===== src/rtl/mbadd_pkg.sv =====
// ============================================================================
// Module      : mbadd_pkg
// Description : Shared types and helpers for the multibyte add sequencer.
// Revision    : 1.0 - initial release
// ============================================================================
`default_nettype none

package mbadd_pkg;

    localparam int BYTE_W = 8;

    typedef enum logic [1:0] {
        IDLE = 2'd0,
        ADD  = 2'd1,
        DONE = 2'd2
    } state_t;

    // Index width for a byte counter; never narrower than one bit.
    function automatic int clog2(input int n);
        int r;
        r = 0;
        for (int i = 0; i < 32; i++) begin
            if ((1 << r) < n) r = r + 1;
        end
        return (r < 1) ? 1 : r;
    endfunction

endpackage

`default_nettype wire


===== src/rtl/eight_bit_adder.sv =====
// ============================================================================
// Module      : eight_bit_adder
// Description : Combinational 8-bit adder with carry-in and carry-out.
// Revision    : 1.0 - initial release
// ============================================================================
`default_nettype none

module eight_bit_adder (
    input  logic [7:0] a_i,
    input  logic [7:0] b_i,
    input  logic       cin_i,
    output logic [7:0] sum_o,
    output logic       carry_o
);

    assign {carry_o, sum_o} = {1'b0, a_i} + {1'b0, b_i} + {8'd0, cin_i};

endmodule

`default_nettype wire


===== src/rtl/multibyte_add_sequencer.sv =====
// ============================================================================
// Module      : multibyte_add_sequencer
// Description : Adds two NBYTES-wide operands one byte per cycle through a
//               single eight_bit_adder, with valid/ready on both sides.
//               Optional signed-overflow output: define MULTIBYTE_ADD_OVF_EN.
// Revision    : 1.0 - initial release
// ============================================================================
`default_nettype none

module multibyte_add_sequencer
    import mbadd_pkg::*;
#(
    parameter int NBYTES = 4
) (
    input  logic                  clk,
    input  logic                  rst,
    input  logic                  start_valid,
    output logic                  start_ready,
    input  logic [8*NBYTES-1:0]   a,
    input  logic [8*NBYTES-1:0]   b,
    input  logic                  cin,
    output logic                  res_valid,
    input  logic                  res_ready,
    output logic [8*NBYTES-1:0]   sum,
    output logic                  cout,
    output logic                  busy
`ifdef MULTIBYTE_ADD_OVF_EN
    ,
    output logic                  ovf
`endif
);

    localparam int W  = BYTE_W * NBYTES;
    localparam int IW = clog2(NBYTES);
    localparam logic [IW-1:0] LAST_IDX = IW'(NBYTES - 1);

    state_t                          state_q, state_d;
    logic [NBYTES-1:0][BYTE_W-1:0]   a_q, a_d;
    logic [NBYTES-1:0][BYTE_W-1:0]   b_q, b_d;
    logic [NBYTES-1:0][BYTE_W-1:0]   work_q, work_d;
    logic [NBYTES-1:0][BYTE_W-1:0]   work_upd;
    logic [W-1:0]                    sum_q, sum_d;
    logic                            carry_q, carry_d;
    logic                            cout_q, cout_d;
    logic [IW-1:0]                   idx_q, idx_d;
    logic [BYTE_W-1:0]               add_sum;
    logic                            add_carry;
`ifdef MULTIBYTE_ADD_OVF_EN
    logic                            ovf_q, ovf_d;
`endif

    eight_bit_adder u_adder (
        .a_i     (a_q[idx_q]),
        .b_i     (b_q[idx_q]),
        .cin_i   (carry_q),
        .sum_o   (add_sum),
        .carry_o (add_carry)
    );

    always_comb begin
        state_d  = state_q;
        a_d      = a_q;
        b_d      = b_q;
        work_d   = work_q;
        sum_d    = sum_q;
        carry_d  = carry_q;
        cout_d   = cout_q;
        idx_d    = idx_q;
`ifdef MULTIBYTE_ADD_OVF_EN
        ovf_d    = ovf_q;
`endif
        // Working vector with the current byte merged in, so the DONE-entry
        // load of sum sees the final byte produced on that same edge.
        work_upd        = work_q;
        work_upd[idx_q] = add_sum;

        case (state_q)
            IDLE: begin
                if (start_valid) begin
                    a_d     = a;
                    b_d     = b;
                    carry_d = cin;
                    idx_d   = '0;
                    state_d = ADD;
                end
            end
            ADD: begin
                work_d  = work_upd;
                carry_d = add_carry;
                if (idx_q == LAST_IDX) begin
                    sum_d   = work_upd;
                    cout_d  = add_carry;
`ifdef MULTIBYTE_ADD_OVF_EN
                    ovf_d   = (a_q[NBYTES-1][BYTE_W-1] == b_q[NBYTES-1][BYTE_W-1]) &&
                              (work_upd[NBYTES-1][BYTE_W-1] != a_q[NBYTES-1][BYTE_W-1]);
`endif
                    state_d = DONE;
                end else begin
                    idx_d = idx_q + 1'b1;
                end
            end
            DONE: begin
                if (res_ready) state_d = IDLE;
            end
            default: state_d = IDLE;
        endcase
    end

    always_ff @(posedge clk or posedge rst) begin
        if (rst) begin
            state_q <= IDLE;
            a_q     <= '0;
            b_q     <= '0;
            work_q  <= '0;
            sum_q   <= '0;
            carry_q <= 1'b0;
            cout_q  <= 1'b0;
            idx_q   <= '0;
`ifdef MULTIBYTE_ADD_OVF_EN
            ovf_q   <= 1'b0;
`endif
        end else begin
            state_q <= state_d;
            a_q     <= a_d;
            b_q     <= b_d;
            work_q  <= work_d;
            sum_q   <= sum_d;
            carry_q <= carry_d;
            cout_q  <= cout_d;
            idx_q   <= idx_d;
`ifdef MULTIBYTE_ADD_OVF_EN
            ovf_q   <= ovf_d;
`endif
        end
    end

    // Ready is gated by rst so it stays low for the whole reset window.
    assign start_ready = (state_q == IDLE) && !rst;
    assign res_valid   = (state_q == DONE);
    assign busy        = (state_q != IDLE);
    assign sum         = sum_q;
    assign cout        = cout_q;
`ifdef MULTIBYTE_ADD_OVF_EN
    assign ovf         = ovf_q;
`endif

endmodule

`default_nettype wire


===== config.mk =====
export PLATFORM = asap7
export DESIGN_NAME = multibyte_add_sequencer
export DESIGN_NICKNAME = d
export VERILOG_FILES = /design/src/rtl/mbadd_pkg.sv /design/src/rtl/eight_bit_adder.sv /design/src/rtl/multibyte_add_sequencer.sv
export SDC_FILE = /design/constraint.sdc
export NUM_CORES = 1
export LEC_CHECK = 0
export ABC_AREA = 1
export BUFFER_PORTS_ARGS = -buffer_cell BUFx2_ASAP7_75t_R
export CORE_ASPECT_RATIO = 2
export CORE_MARGIN = 2
export CORE_UTILIZATION = 41
export CORNER = TC
export DETAILED_ROUTE_END_ITERATION = 10
export RECOVER_POWER = 25
export SLEW_MARGIN = 20
export SYNTH_ARGS = -nofsm -noshare
export SYNTH_HDL_FRONTEND = slang
export SYNTH_SLANG_ARGS = --single-unit

===== constraint.sdc =====
# times in ps, capacitances in fF
create_clock -name clk -period 1260 [get_ports clk]
set_input_delay 252 -clock clk [delete_from_list [all_inputs] [get_ports clk]]
set_output_delay 252 -clock clk [all_outputs]
set_load 2 [all_outputs]

==> results.md, run 1 <==
- Clock Skew: 12.7 ps
- Critical path class: reg -> reg
- Height of the die: 26.3 um
- CP Data Required Time: 1310 ps
- Routed vias/inst: 5.79
- Skew-Pair Late Insertion Delay: 83 ps
- Max Freq: 1640 MHz
- Max-cap violations: 1
- Final HPWL DP: 1630 um
- IO Count: 105
- Die width: 15.1 um
- R2R Path Start: idx_q[0]$_DFFE_PP0P_
- M4 Use GR: 0.0283
- ANT nets after route: 0
- Post-CTS setup buffers: 0
- Worst R2R Path Depth: 14
- DR WL/cell: 1.91 um
- Crit Path Max Fanout: 35
- Worst Path Arrival: 661 ps
- WHS Endpoint: carry_q$_DFFE_PP0P_
- Number of synthesized register bits: 126
- Slew @ Worst Pin: 603 ps
- Slew headroom: -0.883
- Layout cell share with drive strength beyond 1: 0.221
- Outcome: complete, but fails checks
- Layout area overhead: 21.8%
- Failing checks: max-capacitance violations, max-slew violations
- M2 Resource Use GR: 0.130
- Pin count of the biggest net entering global routing: 103
- Vias in the first global route: 6,201
- Setup violations, final: 0
- Global-route wire length before repair: 3350 um
- Num CTS Buffers: 17
- Drt first pass iters: 4
- Final WL: 2110 um
- Cells on Worst Hold Path: 1
- TritonCTS Sinks: 126
- CP Launch Type: flip-flop
- CTS tree: done
- Crit. End Element: flip-flop
- Worst Setup SP: idx_q[0]$_DFFE_PP0P_
- Core Region: 242 um^2
- Post-layout min period: 611 ps
- Total global routing overflow: 0
- HP Start: carry_q$_DFFE_PP0P_
- Final Max Slew Viols: 72
- DIE AREA: 397 um^2
- Vias: 6,389
- Routability Congestion: 0.589
- Max Root-Sink Buffers: 2
- CTS root buf: BUFx8
- Ant. Diodes: 0
- Std cell rows: 81
- Initial core utilization: 0.419
- All-Layer GR Usage: 0.0667
- Mean area per synthesized cell: 0.143 um^2
- M3 GRT Util: 0.137
- Final hold viol count: 0
- Hold Crit Class: reg -> reg
- Most congested layer reported by global routing: M3
- DRT iter0 DRCs: 130
- Hold-fix buffers, CTS: 0
- PortBufs: 104
- RSZ-0062 raised after global routing: false
- Nets@finish: 1,002
- Cell variety after synth: 32
- PostCTS Resize Cnt: 0
- DRC viols: 0
- Post-Syn Area: 102 um^2
- Setup_tns: 0 ps
- Final worst path period share: 0.485
- Sequential area share after synthesis: 0.470
- H-Tree Depth: 4
- Yosys warns: 1
- R2R setup slack: 649 ps
- Reg clk slew, reported paths: 11 ps
- Post-Syn Instances: 712
- Reg2reg end: sum[14]$_DFFE_PP0P_
## critical path: stages, from the launching register on
cell and delay [ps]:
DFFASRHQNx1 55, BUFx3 61, NAND2x1 98, INVx2 54
AO221x1 51, FAx1 37, INVx1 28, FAx1 35
INVx1 18, OAI21x1 11, OAI21x1 15, AOI21x1 22
XNOR2x1 37, AOI21x1 22, AOI21x1 19
## through the flow
stage / cells / setup WS (ps) / hold slack [ps] / area, um^2 / util
floorplan: 837 / 669 / 54.6 / 107 / -
global placement: 1071 / 658 / 58.2 / 116 / 0.479
detailed placement: 1071 / 650 / 58.7 / 116 / 0.479
CTS: 1101 / 652 / 58.4 / 123 / 0.508
global route: 1104 / 621 / 60.5 / 124 / 0.511
finish: 1104 / 649 / 57.4 / 124 / 0.511
## cells in the mapped netlist
library cell,instances,area (um^2)
AND2x2,25,2.19
AO21x1,102,8.92
AO221x1,1,0.146
AO32x1,1,0.117
AOI21x1,55,6.42
AOI22x1,2,0.292
BUFx12f,5,1.31
BUFx2,29,2.11
BUFx3,2,0.175
BUFx6f,2,0.292
DFFASRHQNx1,126,47.8
FAx1,2,0.408
INVx1,72,3.15
INVx2,2,0.117
INVx6,1,0.117
INVx8,1,0.146
NAND2x1,33,2.89
NAND2x2,6,0.875
NOR2x1,177,15.5
NOR2x2,6,0.875
NOR3x1,1,0.160
OA21x2,8,0.816
OA22x2,6,0.875
OAI21x1,30,3.50
OAI22x1,3,0.437
OR2x2,2,0.175
OR3x1,1,0.0875
TIEHIx1,1,0.0437
XNOR2x1,1,0.175
XNOR2x2,1,0.160
XOR2x1,1,0.175
XOR2x2,7,1.12
## how the worst max path moves through the flow
| stage | to | slack, ps | cells after the start |
|---|---|---|---|
| 6_report | sum[14]$_DFFE_PP0P_ | 649 | 14 |
| 3_3_place_gp | sum[1]$_DFFE_PP0P_ | 658 | 12 |
| 4_1_cts | sum[1]$_DFFE_PP0P_ | 652 | 12 |
| 2_1_floorplan | a_q[0]$_DFFE_PP0P_ | 669 | 1 |
| 3_5_place_dp | sum[1]$_DFFE_PP0P_ | 650 | 12 |
| 5_1_grt | sum[9]$_DFFE_PP0P_ | 621 | 12 |
## cell usage in the layout, fill, tap and decap left out, types with 2 or more instances in the layout
master,count
NAND2x1,33
OR2x2,2
AO21x1,102
NOR2x1,177
BUFx8,5
BUFx2,107
BUFx16f,16
AOI21x1,55
AND2x2,25
NAND2x2,6
BUFx6f,3
TIEHIx1,126
XOR2x2,7
OAI22x1,3
INVx1,72
DFFASRHQNx1,126
INVx2,2
FAx1,2
OA22x2,6
NOR2x2,6
INVx3,3
BUFx10,2
OA21x2,8
OAI21x1,30
AOI22x1,2
BUFx3,5
## state kept, by name, summed over array words and instances (netlist names)
signal,flops
a_q,32
b_q,32
sum,32
work_q,24
idx_q,2
state_q,2
carry_q,1
cout,1
## cell families (layout without fill, tap and decap cells)
logic type / Yosys count / after routing / share of synthesized area
and+or+nand+nor: 251 / 251 / 0.224
AOI/OAI and AO/OA: 208 / 208 / 0.212
DFF: 126 / 126 / 0.470
buffers and inverters: 114 / 219 / 0.0731
xor gates and xnor gates: 10 / 10 / 0.0161
adders and majority gates: 2 / 2 / 0.00402
other: 1 / 126 / 0.000431
## routing by layer
| metal | part of all wire | up-vias | routed length, um |
|---|---|---|---|
| M7 | 0 | - | 0 |
| M6 | 0 | 0 | 0 |
| M5 | 0.055 | 2 | 116 |
| M4 | 0.076 | 62 | 161 |
| M3 | 0.51 | 263 | 1080 |
| M2 | 0.36 | 3501 | 749 |
| M1 | - | 2561 | - |
## cell type report
class | count | area, um^2
tie | 126 | 5.51
tap | 162 | 4.72
clock inverter | 4 | 0.306
multi-input combinational | 471 | 46.3
clock buffer | 26 | 6.63
sequential | 126 | 47.8
timing repair buffer | 113 | 8.89
inverter | 76 | 3.53
fill | 1366 | 118
Power of run 1 is left out: the tool's default activity adds up to more than one toggle a clock period on the data nets, which glitch-free logic cannot reach.
==> run 2, diff against run 1 <==
==> constraint.sdc (replaced) <==
# times in ps, capacitances in fF
create_clock -name clk -period 520 [get_ports clk]
set_input_delay 104 -clock clk [delete_from_list [all_inputs] [get_ports clk]]
set_output_delay 104 -clock clk [all_outputs]
set_load 2 [all_outputs]
==> run 2 against run 1 <==
Effect of this change:
- core utilization increased by 0.10 points
- clock skew fell by 0.30 ps
- final area rose by 0.20%
- worst setup slack got worse by 620 ps
- global-route usage up 0.081 points
- largest cell class unchanged
- the run ends with max-slew violations unresolved
- clock-buffer cell count increased by 1
- via count rose by 1.3%
- first-iteration DRC count up 20%
- fmax grew 24%
- flip-flop and latch count unchanged
==> results.md, run 2 (synthesis results as in run 1) <==
- Outcome: complete, but fails checks
- Failing checks: max-slew violations
- Non-Filler Instances: 1,113 (+0.82%)
- CP Launch Type: flip-flop
- Max Root-Sink Buffers: 2 (unchanged)
- Max Freq: 2020 MHz (+24%)
- ANT nets after route: 0 (unchanged)
- Post-layout min period: 494 ps (-117 ps)
- Setup violations, final: 0 (unchanged)
- All-Layer GR Usage: 0.0675 (+0.000806)
- R2R setup slack: 26 ps (-623 ps)
- Fill count: 1,330 (-2.6%)
- CTS tree: done
- Crit Path Max Fanout: 9 (-74%)
- Total global routing overflow: 0 (unchanged)
- Routability Congestion: 0.593 (+0.66%)
- Slew @ Worst Pin: 359 ps (-243 ps)
- WHS Endpoint: a_q[5]$_DFFE_PP0P_
- Core Region: 242 um^2 (unchanged)
- TritonCTS Sinks: 126 (unchanged)
- Die width: 15.1 um (unchanged)
- Final HPWL DP: 1660 um (+1.8%)
- HP Start: a[5]
- Max-cap violations: 0 (-1)
- Drt first pass iters: 4 (unchanged)
- Nets@finish: 1,010 (+0.80%)
- DRC viols: 0 (unchanged)
- Vias: 6,473 (+1.3%)
- Final hold viol count: 0 (unchanged)
- Most frequent cells in the layout: NOR2x1, DFFASRHQNx1, TIEHIx1
- Ant. Diodes: 0 (unchanged)
- Global-route wire length before repair: 3370 um (+0.48%)
- Post-CTS setup buffers: 0 (unchanged)
- Layout area overhead: 22.0%
- Cells on Worst Hold Path: 2 (+1)
- Num CTS Buffers: 17 (unchanged)
- R2R Path Start: idx_q[0]$_DFFE_PP0P_
- PostCTS Resize Cnt: 0 (unchanged)
- Layout cell share with drive strength beyond 1: 0.228 (+0.00737)
- DRT iter0 DRCs: 156 (+20%)
- PortBufs: 104 (unchanged)
- Vias in the first global route: 6,162 (-0.63%)
- Skew-Pair Late Insertion Delay: 83 ps (about the same)
- Most congested layer reported by global routing: M3
- Final worst path period share: 0.950 (+0.465)
- Worst Path Arrival: 548 ps (-113 ps)
- Placed Instances: 1,079 (+0.75%)
- Final Max Slew Viols: 44 (-39%)
- Hold-fix buffers, CTS: 0 (unchanged)
- CP Data Required Time: 574 ps (-736 ps)
- WL M2: 756 um (+0.93%)
- Final design instance area without fill: 124 um^2 (+0.20%)
- Slew headroom: -0.122 (+0.761)
- Final WL: 2150 um (+1.9%)
- Reg clk slew, reported paths: 13 ps (about the same)
- M4 Use GR: 0.0281 (-0.000197)
- RSZ-0062 raised after global routing: false
- DR WL/cell: 1.93 um (+1.1%)
- Height of the die: 26.3 um (unchanged)
- DR WL M4: 162 um (+0.62%)
- M2 Resource Use GR: 0.133 (+0.00297)
- M3 wire len: 1130 um (+4.5%)
- Routed vias/inst: 5.82 (+0.50%)
- Initial core utilization: 0.419 (unchanged)
- M3 GRT Util: 0.140 (+0.00283)
- Clock Skew: 12.4 ps (-0.297 ps)
- Critical path class: reg -> reg
- DIE AREA: 397 um^2 (unchanged)
- Pin count of the biggest net entering global routing: 85 (-17%)
- Hold Crit Class: in -> reg
- Std cell rows: 81 (unchanged)
- Setup_tns: 0 ps (unchanged)
- Crit. End Element: flip-flop
- H-Tree Depth: 4 (unchanged)
- Placed inst area: 117 um^2 (+0.65%)
- CTS root buf: BUFx8
- Worst R2R Path Depth: 12 (-2)
- Final hold slack: 41.2 ps (-16.2 ps)
- Reg2reg end: sum[1]$_DFFE_PP0P_
- IO Count: 105 (unchanged)
- Commonest non-fill, non-tap cell in the layout: NOR2x1
[run 2: cell types whose count changed in the layout (fill, tap and decap cells not counted)]
cell | before | now
INVx3 | 3 | 4
BUFx24 | 1 | 0
BUFx8 | 5 | 3
BUFx2 | 107 | 111
INVx4 | 1 | 0
BUFx3 | 5 | 13
BUFx6f | 3 | 2
BUFx10 | 2 | 3
[run 2: worst max-delay path by stage]
| stage | start | to | cells after the start |
|---|---|---|---|
| finish | idx_q[0]$_DFFE_PP0P_ | sum[1]$_DFFE_PP0P_ | 12 |
| CTS | idx_q[1]$_DFFE_PP0P_ | sum[1]$_DFFE_PP0P_ | 12 |
| floorplan | idx_q[1]$_DFFE_PP0P_ | work_q[22]$_DFFE_PP0P_ | 16 |
| global placement | idx_q[1]$_DFFE_PP0P_ | sum[17]$_DFFE_PP0P_ | 12 |
| detailed placement | idx_q[1]$_DFFE_PP0P_ | sum[1]$_DFFE_PP0P_ | 12 |
| global route | idx_q[0]$_DFFE_PP0P_ | sum[1]$_DFFE_PP0P_ | 12 |
[run 2: layout make-up]
type / count / area, um^2 / share of cell area
flip-flops and latches: 126 / 47.8 / 0.386
multi-input cells: 471 / 46.3 / 0.374
repair buffers: 121 / 9.16 / 0.0739
clock buffers: 27 / 6.63 / 0.0535
tie cells: 126 / 5.51 / 0.0445
well taps: 162 / 4.72 / 0.0381
inverters: 76 / 3.53 / 0.0285
clock inverters: 4 / 0.292 / 0.00235
[run 2: routing by layer]
| layer | share of wire | up-vias |
|---|---|---|
| M1 | - | 2578 |
| M2 | 0.35 | 3564 |
| M3 | 0.53 | 256 |
| M4 | 0.075 | 73 |
| M5 | 0.047 | 2 |
| M6 | 0 | 0 |
| M7 | 0 | - |
[run 2: stage by stage]
step | setup slack (ps) | util
2_1_floorplan | 32.6 | -
3_3_place_gp | 16.6 | 0.482
3_5_place_dp | 8.96 | 0.482
4_1_cts | 5.38 | 0.511
5_1_grt | 8.05 | 0.512
6_report | 26.0 | 0.512
[run 2: critical path, cell delays in order (launching register included)]
cell,delay (ps)
DFFASRHQNx1,88
BUFx3,40
NAND2x2,30
OAI22x1,17
AO221x1,40
FAx1,36
INVx1,29
FAx1,72
INVx1,37
NOR2x1,18
AO21x1,30
NOR2x1,12
AO21x1,20
Power of run 2 is left out for the same reason.
